### config.mk
export PLATFORM = asap7
export DESIGN_NAME = alarm_time_setter
export DESIGN_NICKNAME = d
export VERILOG_FILES = /design/src/rtl/alarm_time_setter.sv
export SDC_FILE = /design/constraint.sdc
export NUM_CORES = 1
export LEC_CHECK = 0
export BUFFER_PORTS_ARGS = -buffer_cell BUFx2_ASAP7_75t_R
export CORE_ASPECT_RATIO = 0.9
export CORE_MARGIN = 0.5
export CORE_UTILIZATION = 45
export CORNER = WC
export CTS_BUF_LIST = BUFx8_ASAP7_75t_R BUFx16f_ASAP7_75t_R
export DETAILED_ROUTE_END_ITERATION = 8
export PLACE_DENSITY = 0.74
export SYNTH_ARGS = -nofsm -noshare
export SYNTH_HDL_FRONTEND = slang
export SYNTH_SLANG_ARGS = --single-unit
### constraint.sdc
# times in ps, capacitances in fF
create_clock -name clk -period 480 [get_ports clk]
set_input_delay 72 -clock clk [delete_from_list [all_inputs] [get_ports clk]]
set_output_delay 72 -clock clk [all_outputs]
set_load 3 [all_outputs]
### src/rtl/alarm_time_setter.sv
// Alarm digit setter for the mm:ss BCD alarm clock: button edge detect with
// hold-to-repeat, per-digit wrapping BCD increment, and match/latch of the alarm.
`timescale 1ns/1ps
module alarm_time_setter #(
  parameter int unsigned REPEAT_DELAY = 50_000_000,
  parameter int unsigned REPEAT_RATE  = 10_000_000
) (
  input  logic       clk,
  input  logic       reset_n,
  input  logic       inc_btn,
  input  logic [3:0] digit_sel,
  input  logic       alarm_reset,
  input  logic       alarm_en,
  input  logic [3:0] t_os,
  input  logic [3:0] t_ts,
  input  logic [3:0] t_om,
  input  logic [3:0] t_tm,
  output logic [3:0] a_os,
  output logic [3:0] a_ts,
  output logic [3:0] a_om,
  output logic [3:0] a_tm,
  output logic       step,
  output logic       alarm_hit,
  output logic       alarm_active
);

  localparam int unsigned MAX_CNT = (REPEAT_DELAY > REPEAT_RATE) ? REPEAT_DELAY : REPEAT_RATE;
  localparam int unsigned CW      = (MAX_CNT > 1) ? $clog2(MAX_CNT) : 1;
  localparam logic [CW-1:0] DELAY_LAST = CW'(REPEAT_DELAY - 1);
  localparam logic [CW-1:0] RATE_LAST  = CW'(REPEAT_RATE - 1);

  typedef enum logic [1:0] {
    IDLE,
    HOLD,
    REPEAT
  } rpt_state_t;

  rpt_state_t    state, next_state;
  logic [CW-1:0] cnt, next_cnt;
  logic          btn_q;
  logic          press;
  logic          ev;
  logic          match_c;
  logic          match_q;
  logic          new_hit;

  function automatic logic [3:0] inc_ones(input logic [3:0] d);
    return (d >= 4'd9) ? 4'd0 : d + 4'd1;
  endfunction

  function automatic logic [3:0] inc_tens(input logic [3:0] d);
    return (d >= 4'd5) ? 4'd0 : d + 4'd1;
  endfunction

  assign press = inc_btn & ~btn_q;

  always_ff @(posedge clk or negedge reset_n) begin
    if (!reset_n) begin
      btn_q <= 1'b0;
    end else begin
      btn_q <= inc_btn;
    end
  end

  // Repeat FSM: state register
  always_ff @(posedge clk or negedge reset_n) begin
    if (!reset_n) begin
      state <= IDLE;
      cnt   <= '0;
    end else begin
      state <= next_state;
      cnt   <= next_cnt;
    end
  end

  // Repeat FSM: next state; alarm_reset overrides everything
  always_comb begin
    next_state = state;
    next_cnt   = cnt;
    if (alarm_reset) begin
      next_state = IDLE;
      next_cnt   = '0;
    end else begin
      unique case (state)
        IDLE: begin
          next_cnt = '0;
          if (press) next_state = HOLD;
        end
        HOLD: begin
          if (!inc_btn) begin
            next_state = IDLE;
            next_cnt   = '0;
          end else if (cnt == DELAY_LAST) begin
            next_state = REPEAT;
            next_cnt   = '0;
          end else begin
            next_cnt = cnt + 1'b1;
          end
        end
        REPEAT: begin
          if (!inc_btn) begin
            next_state = IDLE;
            next_cnt   = '0;
          end else if (cnt == RATE_LAST) begin
            next_cnt = '0;
          end else begin
            next_cnt = cnt + 1'b1;
          end
        end
        default: begin
          next_state = IDLE;
          next_cnt   = '0;
        end
      endcase
    end
  end

  // Repeat FSM: event output
  always_comb begin
    ev = 1'b0;
    if (!alarm_reset) begin
      unique case (state)
        IDLE:    ev = press;
        HOLD:    ev = inc_btn && (cnt == DELAY_LAST);
        REPEAT:  ev = inc_btn && (cnt == RATE_LAST);
        default: ev = 1'b0;
      endcase
    end
  end

  // Lowest set select bit wins; an event with no selected digit is dropped.
  always_ff @(posedge clk or negedge reset_n) begin
    if (!reset_n) begin
      a_os <= '0;
      a_ts <= '0;
      a_om <= '0;
      a_tm <= '0;
      step <= 1'b0;
    end else if (alarm_reset) begin
      a_os <= '0;
      a_ts <= '0;
      a_om <= '0;
      a_tm <= '0;
      step <= 1'b0;
    end else begin
      step <= ev & (|digit_sel);
      if (ev) begin
        if (digit_sel[0])      a_os <= inc_ones(a_os);
        else if (digit_sel[1]) a_ts <= inc_tens(a_ts);
        else if (digit_sel[2]) a_om <= inc_ones(a_om);
        else if (digit_sel[3]) a_tm <= inc_tens(a_tm);
      end
    end
  end

  assign match_c = (a_os == t_os) && (a_ts == t_ts) && (a_om == t_om) && (a_tm == t_tm);
  assign new_hit = alarm_en & match_c & ~match_q;

  always_ff @(posedge clk or negedge reset_n) begin
    if (!reset_n) begin
      match_q      <= 1'b0;
      alarm_hit    <= 1'b0;
      alarm_active <= 1'b0;
    end else begin
      match_q   <= match_c;
      alarm_hit <= new_hit & ~alarm_reset;
      if (alarm_reset || !alarm_en) begin
        alarm_active <= 1'b0;
      end else if (new_hit) begin
        alarm_active <= 1'b1;
      end
    end
  end

endmodule
### Word level (Yosys, flattened, before mapping)

Index checks and enable logic that the tools add are counted.

| storage, ports and cells | value |
|---|---|
| register bits after elaboration | 49 |
| input port bits | 25 |
| output and inout port bits | 19 |

| operators by class | value |
|---|---|
| add/subtract/negate cells | 5 |
| $lt $le $gt $ge | 4 |
| equal/unequal tests | 14 |
| mux-type cells | 39 |
| bitwise gates (word level) | 8 |
| reduce and logical (&&, ||, !) cells | 20 |

Operators by type and width:

| kind | count |
|---|---|
| 2-to-1 mux 26 bit | 5 |
| 2-to-1 mux 4 bit | 22 |
| case mux 26 bit (2 select lines) | 1 |
| adder 26 x 1 -> 26 bit (second input constant) | 1 |
| == test 26 x 24 -> 1 bit (second input constant) | 1 |
| == test 26 bit (second input constant) | 1 |
| adder 4 x 1 -> 4 bit (second input constant) | 4 |
| == test 4 bit | 4 |
| nonzero test 2 bit | 6 |
| 2-to-1 mux 2 bit | 5 |
| >= comparator 4 x 3 -> 1 bit (second input constant) | 2 |
| >= comparator 4 bit (second input constant) | 2 |
| inequality test 2 x 1 -> 1 bit (second input constant) | 3 |
| inequality test 3 bit (second input constant) | 2 |
| case mux 2 bit (3 select lines) | 1 |
| AND reduction 3 bit | 2 |
| AND 1 bit | 5 |
| logical AND 1 bit | 5 |
| AND reduction 5 bit | 1 |
| 2-to-1 mux 1 bit | 4 |
| inequality test 4 bit (second input constant) | 1 |
| AND reduction 4 bit | 1 |
| OR reduction 4 bit | 1 |
| inverter 1 bit | 3 |
| 7 further kinds | 7 |

### Depth between registers and ports, before layout

Gate-level depths: netlist of run 1.

| depth | value |
|---|---|
| depth in word-level cells | 8 |
| mapped depth | 8 |

### Least setup slack after synthesis of run 1

No wires, ideal clock.

| timing path | value |
|---|---|
| path type | flip-flop to flip-flop |
| from | reg cnt[0] |
| to | reg a_om[2] |
| data arrival time | 493.7 ps |
| data required time | 445.4 ps |
| path slack | -48.4 ps |
| cell stages (with the launch flop) | 9 |
| buffers on the path | 2 |
| cells stage by stage | DFFASRHQNx1 > OR5x1 > OR3x1 > BUFx6f > NOR3x2 > AO21x2 > BUFx3 > AND5x1 > OA31x2 |

| on the way | value |
|---|---|
| longest elaborated chain between the ends | 6 |
| elaborated cells between the ends (all ways) | 8 |

RTL lines:

| item | RTL line | source |
|---|---|---|
| start: declaration | 39 | `logic [CW-1:0] cnt, next_cnt;` |
| start signal: assignment | 72 | `cnt <= next_cnt;` |
| == test 26 x 24 -> 1 bit / == test 26 bit (equally long branches) | 125, 124 |  |
| logical AND 1 bit, on equally long branches | 125, 124 |  |
| case mux 1 bit (3 select lines) * | 122 | `unique case (state)` |
| 2-to-1 mux 1 bit * | 121 | `if (!alarm_reset) begin` |
| nonzero test 2 bit (no source line) * | -- |  |
| AND reduction 4 bit (no source line) * | -- |  |
| end signal: assignment | 150 | `else if (digit_sel[2]) a_om <= inc_ones(a_om);` |
| end: declaration | 20 | `output logic [3:0] a_om,` |

Mark *: on every way between the ends. The rest lies on a longest branch, timed or not.
A chain may end at the register's enable or synchronous reset.

### Worst setup path in the final report of run 1

| timing path | value |
|---|---|
| from | reg cnt[4] |
| to | reg cnt[18] |

| on the way | value |
|---|---|
| longest elaborated chain between the ends | 5 |
| elaborated cells between the ends (all ways) | 9 |

RTL lines:

| item | RTL line | source |
|---|---|---|
| adder 26 x 1 -> 26 bit (tied with other cells) | 97, 107 |  |
| 2-to-1 mux 26 bit, on equally long branches | 104, 93 |  |
| 2-to-1 mux 26 bit, on equally long branches | 101, 90 |  |
| case mux 26 bit (2 select lines) * | 84 | `unique case (state)` |
| 2-to-1 mux 26 bit * | 80 | `if (alarm_reset) begin` |
| net next_cnt[18] | 39 |  |

Mark *: on every way through the listed nets, which the timed path passes. The rest lies on a longest branch.

==> flow_metrics.py, run 1 <==
metrics = {
    "status": {
        "status": "complete, but fails checks",
        "violations": "setup timing",
    },
    "floorplanning": {
        "pin_count": 44,
        "initial_core_util": 0.4603,
        "fp.dieArea_um2": 117.6,
        "rows": 34,
        "fp.dieH_um": 10.34,
        "core-area_um2": 94.68,
        "die_w_um": 11.37,
    },
    "synthesis": {
        "synth_ff_type": "DFFASRHQNx1",
        "async_flop_share": 1.000,
        "ys_ff_latch": 47,
        "syn_area_um2": 43.58,
        "ys_types": 35,
        "synth_top_area_frac": 0.4088,
        "synth-seq-area-share": 0.4088,
        "syn_inst": 306,
        "postSynthAreaPerCell_um2": 0.1424,
        "yosys_warnings": 1,
        "synth-compound-area-share": 0.1502,
        "yosys.area_share.simple": 0.2994,
        "synth_area_leader_cell": "DFFASRHQNx1",
        "synth_comb_area_leader": "simple AND/OR/NAND/NOR gates",
        "synthAdderAreaFrac": 0,
        "synth_area_leaders": "DFFASRHQNx1 (41%), XOR2x2 (7.0%), AND3x1 (5.2%)",
        "synth-xor-area-share": 0.07360,
    },
    "hold_path": {
        "hold_depth": 1,
        "hp-class": "input port to flip-flop",
    },
    "detailed_routing": {
        "dr.pass1.iters": 2,
        "post_drt_wl_per_cell_um": 1.641,
        "wirelength_um": 858,
        "drc_errors": 0,
        "via_per_inst": 6.453,
        "vias": 3375,
        "drt_iter0_drc": 110,
        "postRouteAntennaNets": 0,
    },
    "timing": {
        "setup_violations": 20,
        "slew_headroom": 0.5385,
        "skew_ps": 4.375,
        "period_needed_ps": 496.5,
        "hold_violations": 0,
        "max_freq_ghz": 2.014,
        "period_share": 1.034,
        "worstMarginPinSlew_ps": 147.7,
        "rsz0062_at_grt": "true",
        "setup_slack_ps": -16.45,
        "drv_slew": 0,
        "tns_ps": -110.1,
    },
    "clocking": {
        "tritoncts": "built",
        "root_buffer": "BUFx8",
        "cts.htree.levels": 2,
        "insertion_delay_ps": 70,
        "cts_buffers": 5,
        "cts_sinks": 47,
        "cts_buffer_depth": 2,
        "path_clk_slew_ps": 28,
    },
    "critical_path": {
        "critPathBufInv": 0,
        "critPathRequiredTime_ps": 522,
        "path_common_cell": "OR4x1",
        "arrival_ps": 538,
        "slowest_delay_ps": 94,
        "critical_path_depth": 6,
        "reg2reg_depth": 6,
        "crit_chain": "OR5x1 > OR4x1 > OR2x2 > OR4x1 > XOR2x2 > AND2x2",
        "crit_fanout": 5,
        "end_kind": "flip-flop",
        "path_class": "flip-flop to flip-flop",
        "critical_path.top_delay_family": "simple AND/OR/NAND/NOR gates",
        "setup.worst_path.start_class": "flip-flop",
        "critPathSlowestCell": "DFFASRHQNx1",
    },
    "global_route": {
        "top_usage_layer": "M2",
        "overflow": 0,
        "m3_usage": 0.1833,
        "use_m2": 0.2326,
        "grt_pass1_wl_um": 1416,
        "grt.m4_usage": 0.01874,
        "gr-usage-all-layers": 0.09349,
        "grt_pass1_vias": 3176,
        "grt_max_degree": 33,
    },
    "power_and_ir_drop": {
        "power_frac_seq": 0.381,
        "p_sw_mw": 0.04627,
        "power_density_mw_per_mm2": 2436,
        "ir_worst_vdd_mv": 1.055,
        "power_frac_comb": 0.169,
        "switching_share": 0.3348,
        "internal_power_mw": 0.09127,
        "pwr-share-clk": 0.450,
        "leakagePower_nw": 676.5,
        "finalPower_mw": 0.1382,
    },
    "finish": {
        "nets": 479,
        "drive_above_1_share": 0.4418,
        "area.growth.synth_to_final_pct": 30.21,
        "final_cell_mix": "BUFx2 (101), DFFASRHQNx1 (47), TIEHIx1 (47)",
        "antennaDiodeCount": 0,
        "layout.cells.most_common": "BUFx2",
    },
    "placement": {
        "io_buffers": 41,
        "gp_congestion": 0.5482,
        "hpwl_um": 653.6,
    },
    "job": {
        "cap_viol_max_count": 0,
    },
}
## sequential cells by signal (all words and copies together), names as in the netlist
name	cells
a_om	4
a_os	4
a_tm	3
a_ts	3
alarm_active	1
alarm_hit	1
btn_q	1
cnt	26
match_q	1
state	2
step	1
## layout make-up
class                           instances  area (um^2)
Clock buffer                            5       0.8748
Clock inverter                          3       0.2333
Fill cell                             484        37.94
Inverter                               31        1.356
Multi-Input combinational cell        208        23.78
Sequential cell                        47        17.82
Tap cell                               68        1.983
Tie cell                               49        2.143
Timing Repair Buffer                  112        8.558
## synthesized netlist by cell type, drive strengths merged (2+ instances only)
| cell type | n |
|---|---|
| OR2 | 8 |
| OA31 | 5 |
| INV | 31 |
| OA211 | 6 |
| DFFASRHQN | 47 |
| AND4 | 7 |
| AND3 | 26 |
| NOR3 | 4 |
| OR3 | 16 |
| OR4 | 9 |
| AOI21 | 6 |
| OAI21 | 9 |
| OA21 | 11 |
| AOI22 | 2 |
| AO21 | 8 |
| OR5 | 4 |
| NOR2 | 15 |
| XOR2 | 19 |
| BUF | 19 |
| AND2 | 19 |
| NAND2 | 17 |
| AND5 | 9 |
## per-stage QoR
step	utilization	cells	setup WS, ps	hold WS [ps]	cell area (um^2)
finish	0.5993	523	-16.45	9.900	56.75
global placement	0.5733	505	-20.52	88.50	54.28
global route	0.5993	523	-27.97	9.045	56.75
detailed placement	0.5733	505	-28.84	88.36	54.28
floorplan	-	353	-42.17	43.75	46.29
CTS	0.5938	520	-15.73	10.47	56.22
## power by group through the flow
stage | registers (mW) | clock network (mW) | logic [mW]
6_report | 0.0527 | 0.0621 | 0.0234
4_1_cts | 0.0527 | 0.0618 | 0.0232
2_1_floorplan | 0.0539 | 0 | 0.0153
5_1_grt | 0.0528 | 0.0648 | 0.0248
3_3_place_gp | 0.0540 | 0 | 0.0227
3_5_place_dp | 0.0540 | 0 | 0.0229
## timing repair
item                       in CTS  in global routing
setup buffers                   5                  3
gates resized for setup         8                  4
pin swaps                      12                  6
hold endpoints to repair        0                  0
hold buffers                    0                  0
gates cloned                    2                  0
setup endpoints to repair      36                 33
## layer usage
layer | wire (um) | up-vias | part of all wire
M1 | - | 1304 | -
M7 | 0 | - | 0
M4 | 82 | 41 | 0.096
M6 | 0 | 0 | 0
M5 | 27 | 0 | 0.031
M3 | 426 | 217 | 0.50
M2 | 321 | 1813 | 0.37
## final timing paths
path,startpoint,to,slack [ps]
min,inc_btn,btn_q$_DFF_PN0_,10
max reg2reg,cnt[4]$_DFF_PN0_,cnt[18]$_DFF_PN0_,-16
max in group asynchronous,reset_n,cnt[24]$_DFF_PN0_,328
min reg2reg,state[0]$_DFFE_PN0P_,state[0]$_DFFE_PN0P_,102
min in group asynchronous,reset_n,cnt[11]$_DFF_PN0_,14
max,cnt[4]$_DFF_PN0_,cnt[18]$_DFF_PN0_,-16
## cells by family (layout without fill, tap and decap cells)
logic type | Yosys count | in the layout
AND/OR/NAND/NOR | 135 | 135
AO/OA/AOI/OAI | 52 | 53
buffers and inverters | 50 | 151
flip-flops | 47 | 47
XOR/XNOR | 20 | 20
other | 2 | 49
Note: power is estimated with default switching activity, not from simulation.
==> inputs of run 2 (changes only) <==
CORE_UTILIZATION = 53   (was 45)
CTS_BUF_LIST = unset   (was BUFx8_ASAP7_75t_R BUFx16f_ASAP7_75t_R)
PLACE_DENSITY = 0.83   (was 0.74)
==> flow_metrics.py, run 2 (synthesis results as in run 1) <==
metrics = {
    "finish": {
        "largest_reg_flops": 26,
        "area.growth.synth_to_final_pct": 31.31,
        "fill_cells": 358,
        "layout.cells.most_common": "BUFx2",
        "multi_input_area_um2": 23.84,
        "antennaDiodeCount": 0,
        "reg_top3": "cnt: 26 flops, a_om: 4 flops, a_os: 4 flops",
        "final_cell_mix": "BUFx2 (108), DFFASRHQNx1 (47), TIEHIx1 (47)",
        "final_area_um2": 57.23,
        "drive_above_1_share": 0.4591,
        "regMostFlops": "cnt",
        "regArea_um2": 17.82,
        "nets": 488,
    },
    "detailed_routing": {
        "drt-m2-wl_um": 315,
        "drc_errors": 0,
        "drt_iter0_drc": 96,
        "wl_m3_um": 460,
        "wirelength_um": 898,
        "dr.pass1.iters": 3,
        "via_per_inst": 6.658,
        "post_drt_wl_per_cell_um": 1.707,
        "postRouteAntennaNets": 0,
        "wl_m4_um": 93,
        "vias": 3502,
    },
    "clocking": {
        "cts_buffer_depth": 2,
        "tritoncts": "built",
        "cts_sinks": 47,
        "cts_buffers": 5,
        "insertion_delay_ps": 87,
        "path_clk_slew_ps": 71,
        "root_buffer": "BUFx2",
        "cts.htree.levels": 2,
    },
    "timing": {
        "worstMarginPinSlew_ps": 196.3,
        "slew_headroom": 0.3866,
        "max_freq_ghz": 1.976,
        "drv_slew": 0,
        "period_share": 1.054,
        "rsz0062_at_grt": "true",
        "hold_violations": 0,
        "whs_ps": 8.788,
        "setup_violations": 29,
        "setup_slack_ps": -26.15,
        "skew_ps": 12.66,
        "period_needed_ps": 506.1,
    },
    "status": {
        "status": "complete, but fails checks",
        "violations": "setup timing",
    },
    "power_and_ir_drop": {
        "ir_worst_vdd_mv": 0.8903,
        "power_density_mw_per_mm2": 2040,
        "leakagePower_nw": 702.6,
    },
    "global_route": {
        "overflow": 0,
        "gr-usage-all-layers": 0.1085,
        "grt_max_degree": 30,
        "grt_pass1_vias": 3190,
        "grt_pass1_wl_um": 1400,
    },
    "placement": {
        "preCtsSetupSlack_ps": -17.34,
        "placedInstanceArea_um2": 54.22,
        "hpwl_um": 672.3,
        "gp_congestion": 0.5349,
        "io_buffers": 41,
    },
    "critical_path": {
        "critPathRequiredTime_ps": 562,
        "critical_path.top_delay_family": "simple AND/OR/NAND/NOR gates",
        "critPathSlowestCell": "DFFASRHQNx1",
        "setup.worst_path.start_class": "flip-flop",
        "crit_fanout": 7,
        "crit_chain": "OR5x1 > OR3x2 > BUFx3 > OA31x2 > OAI21x1 > NOR3x2 > BUFx6f > AND2x2",
        "slowest_delay_ps": 107,
        "critPathBufInv": 2,
        "end_kind": "flip-flop",
        "arrival_ps": 589,
        "path_class": "flip-flop to flip-flop",
    },
    "floorplanning": {
        "initial_core_util": 0.5478,
        "fp.dieH_um": 9.602,
        "pin_count": 44,
        "fp.dieArea_um2": 101.4,
        "die_w_um": 10.56,
        "rows": 31,
        "core-area_um2": 79.55,
    },
    "hold_path": {
        "hp-class": "input port to async pin",
    },
    "job": {
        "cap_viol_max_count": 0,
    },
}
==> run 2: cell types whose count changed in the layout (fill, tap and decap cells not counted), moves of 2 or more <==
cell / before / now
BUFx6f: 4 / 8
BUFx2: 101 / 108
AND2x4: 5 / 7
BUFx8: 5 / 0
AND2x2: 14 / 12
BUFx3: 7 / 11
==> run 2: final cells by class <==
type / count / area share
multi-input cells: 207 / 0.4166
clock inverters: 2 / 0.002548
tie cells: 49 / 0.03745
flip-flops and latches: 47 / 0.3113
repair buffers: 122 / 0.1692
well taps: 62 / 0.03159
inverters: 31 / 0.02369
clock buffers: 6 / 0.007643
==> run 2: metrics by stage <==
stage / instances / power [mW] / utilization / TNS (ps)
2_1_floorplan: 353 / 0.06920 / - / -567.2
3_3_place_gp: 498 / 0.07697 / 0.6816 / -114.0
3_5_place_dp: 498 / 0.07717 / 0.6816 / -345.4
4_1_cts: 517 / 0.1164 / 0.7047 / -55.12
5_1_grt: 526 / 0.1205 / 0.7194 / -916.2
6_report: 526 / 0.1167 / 0.7194 / -464.8
==> run 2: repair_timing <==
item | CTS | global route
gates cloned | 1 | 0
setup buffers | 8 | 9
hold endpoints to repair | 2 | 0
hold buffers | 2 | 0
pin swaps | 10 | 17
endpoints found under the setup margin | 36 | 38
resized for setup | 13 | 8
==> run 2: routing by layer <==
layer / vias to the layer above / global-route usage / part of all wire
M7: - / 0 / 0
M6: 0 / 0 / 0
M5: 0 / 0.02577 / 0.031
M4: 48 / 0.02134 / 0.10
M3: 246 / 0.2239 / 0.51
M2: 1889 / 0.2576 / 0.35
M1: 1319 / - / -
==> run 2: final timing paths <==
check                                      from                    to  slack, ps  cells past startpoint
max in group asynchronous               reset_n      cnt[6]$_DFF_PN0_        318                      2
setup / recovery               cnt[3]$_DFF_PN0_      cnt[0]$_DFF_PN0_        -26                      8
hold / removal                          reset_n     cnt[18]$_DFF_PN0_          9                      1
setup reg to reg               cnt[3]$_DFF_PN0_      cnt[0]$_DFF_PN0_        -26                      8
min in group clk                   digit_sel[3]        step$_DFF_PN0_         13                      2
hold reg to reg            state[0]$_DFFE_PN0P_  state[0]$_DFFE_PN0P_         97                      1
==> run 2: power by group <==
group	total, mW	switching [mW]	internal [mW]
Clock	0.0405	0.0291	0.0115
Sequential	0.0522	0.000979	0.0512
Combinational	0.0239	0.0133	0.0101
Total	0.117	0.0433	0.0727
==> inputs of run 3 (changes only) <==
CORE_UTILIZATION = 30   (was 53)
PLACE_DENSITY = 0.55   (was 0.83)
SKIP_LAST_GASP = 1   (was unset)
==> flow_metrics.py, run 3 (synthesis results as in run 1) <==
metrics = {
    "critical_path": {
        "rr_endpoint": "a_om[0]$_DFFE_PN0P_",
        "setup.worst_path.start_class": "flip-flop",
        "regToRegSetupSlack_ps": -20,
        "reg2reg_depth": 8,
        "crit_fanout": 6,
        "critPathRequiredTime_ps": 537,
        "arrival_ps": 557,
        "end_kind": "flip-flop",
        "path_class": "flip-flop to flip-flop",
        "regToRegStartpoint": "cnt[4]$_DFF_PN0_",
    },
    "clocking": {
        "cts.htree.levels": 2,
        "tritoncts": "built",
        "cts_sinks": 47,
        "path_clk_slew_ps": 42,
        "cts_buffer_depth": 2,
        "cts_buffers": 5,
        "root_buffer": "BUFx4",
        "insertion_delay_ps": 86,
    },
    "job": {
        "cap_viol_max_count": 0,
    },
    "detailed_routing": {
        "postRouteAntennaNets": 0,
        "wirelength_um": 880,
        "drc_errors": 0,
        "dr.pass1.iters": 4,
        "drt_iter0_drc": 34,
        "post_drt_wl_per_cell_um": 1.621,
        "wl_m3_um": 430,
        "wl_m4_um": 38,
        "via_per_inst": 6.110,
        "vias": 3318,
        "drt-m2-wl_um": 384,
    },
    "finish": {
        "fin_util": 0.4043,
        "final_cell_mix": "BUFx2 (99), DFFASRHQNx1 (47), TIEHIx1 (47)",
        "largest_reg_flops": 26,
        "area.growth.synth_to_final_pct": 32.92,
        "nets": 483,
        "regMostFlops": "cnt",
        "multi_input_area_um2": 24.03,
        "reg_top3": "cnt: 26 flops, a_om: 4 flops, a_os: 4 flops",
        "drive_above_1_share": 0.4488,
        "fill_cells": 731,
        "regArea_um2": 17.82,
        "antennaDiodeCount": 0,
        "layout.cells.most_common": "BUFx2",
    },
    "power_and_ir_drop": {
        "power_density_mw_per_mm2": 2310,
        "p_sw_mw": 0.04402,
        "power_frac_seq": 0.392,
        "power_frac_comb": 0.180,
        "switching_share": 0.3290,
        "finalPower_mw": 0.1338,
        "ir_worst_vdd_mv": 0.9499,
        "internal_power_mw": 0.08908,
        "pwr-share-clk": 0.429,
        "leakagePower_nw": 700.0,
    },
    "floorplanning": {
        "fp.dieArea_um2": 170.4,
        "rows": 42,
        "die_w_um": 13.70,
        "pin_count": 44,
        "initial_core_util": 0.3041,
        "fp.dieH_um": 12.43,
        "core-area_um2": 143.3,
    },
    "timing": {
        "period_needed_ps": 499.9,
        "skew_ps": 6.466,
        "drv_slew": 0,
        "setup_violations": 38,
        "slew_headroom": 0.5356,
        "period_share": 1.041,
        "setup_slack_ps": -19.92,
        "tns_ps": -513.1,
        "rsz0062_at_grt": "true",
        "hold_violations": 0,
        "worstMarginPinSlew_ps": 148.6,
        "max_freq_ghz": 2.000,
    },
    "status": {
        "violations": "setup timing",
        "status": "complete, but fails checks",
    },
    "placement": {
        "hpwl_um": 680.2,
        "io_buffers": 41,
        "preCtsSetupSlack_ps": -27.15,
        "gp_congestion": 0.5233,
    },
    "hold_path": {
        "hp-class": "input port to flip-flop",
        "hold_depth": 2,
        "hp-start": "alarm_en",
        "hold_end": "alarm_hit$_DFF_PN0_",
    },
    "global_route": {
        "grt_pass1_vias": 3095,
        "grt_max_degree": 28,
        "gr-usage-all-layers": 0.06508,
        "grt_pass1_wl_um": 1414,
        "overflow": 0,
    },
}
-- run 3: layer usage --
layer,vias up,global-route usage,share of wire
M5,0,0.02048,0.030
M2,1848,0.1523,0.44
M6,0,0,0
M4,40,0.01379,0.043
M1,1313,-,-
M7,-,0,0
M3,117,0.1305,0.49
-- run 3: final cells by class --
cell class	count	area share
flip-flops and latches	47	0.3076
tie cells	49	0.03700
well taps	84	0.04229
inverters	31	0.02341
clock buffers	7	0.01535
multi-input cells	208	0.4148
repair buffers	116	0.1583
clock inverters	1	0.001258
-- run 3: power groups by stage --
stage	registers (mW)	clock network, mW	logic, mW
2_1_floorplan	0.0539	0	0.0153
3_3_place_gp	0.0541	0	0.0228
3_5_place_dp	0.0540	0	0.0229
4_1_cts	0.0523	0.0590	0.0235
5_1_grt	0.0524	0.0616	0.0255
6_report	0.0524	0.0574	0.0240
-- run 3: worst max-delay path by stage --
stage	startpoint	slack, ps	depth (start not counted)	end
detailed placement	cnt[4]$_DFF_PN0_	-27	7	a_om[0]$_DFFE_PN0P_
CTS	cnt[1]$_DFF_PN0_	-20	6	cnt[24]$_DFF_PN0_
global placement	cnt[4]$_DFF_PN0_	-22	7	a_om[0]$_DFFE_PN0P_
floorplan	cnt[0]$_DFF_PN0_	-42	6	cnt[18]$_DFF_PN0_
global route	cnt[4]$_DFF_PN0_	-34	8	cnt[6]$_DFF_PN0_
finish	cnt[4]$_DFF_PN0_	-20	8	a_om[0]$_DFFE_PN0P_
-- run 3: worst max-delay path: stages, from the launching register on --
cell	delay, ps
DFFASRHQNx1	99
OR5x1	93
OR3x1	62
BUFx6f	34
NOR3x2	21
AO21x2	56
BUFx6f	37
AND3x1	35
OA21x2	32
-- run 3: repair_timing --
item / CTS / global route
pin swaps: 13 / 21
hold buffers: 1 / 1
setup buffers: 2 / 7
endpoints found under the hold margin: 1 / 2
endpoints found under the setup margin: 36 / 38
cloned: 1 / 1
gates resized for setup: 9 / 13
-- run 3: metrics by stage --
stage          area (um^2)  instances  hold WS, ps
3_5_place_dp         54.92        523        89.12
3_3_place_gp         54.92        523        88.86
2_1_floorplan        46.29        353        43.75
6_report             57.93        543        6.749
5_1_grt              57.93        543       0.4983
4_1_cts              56.56        535       0.8625
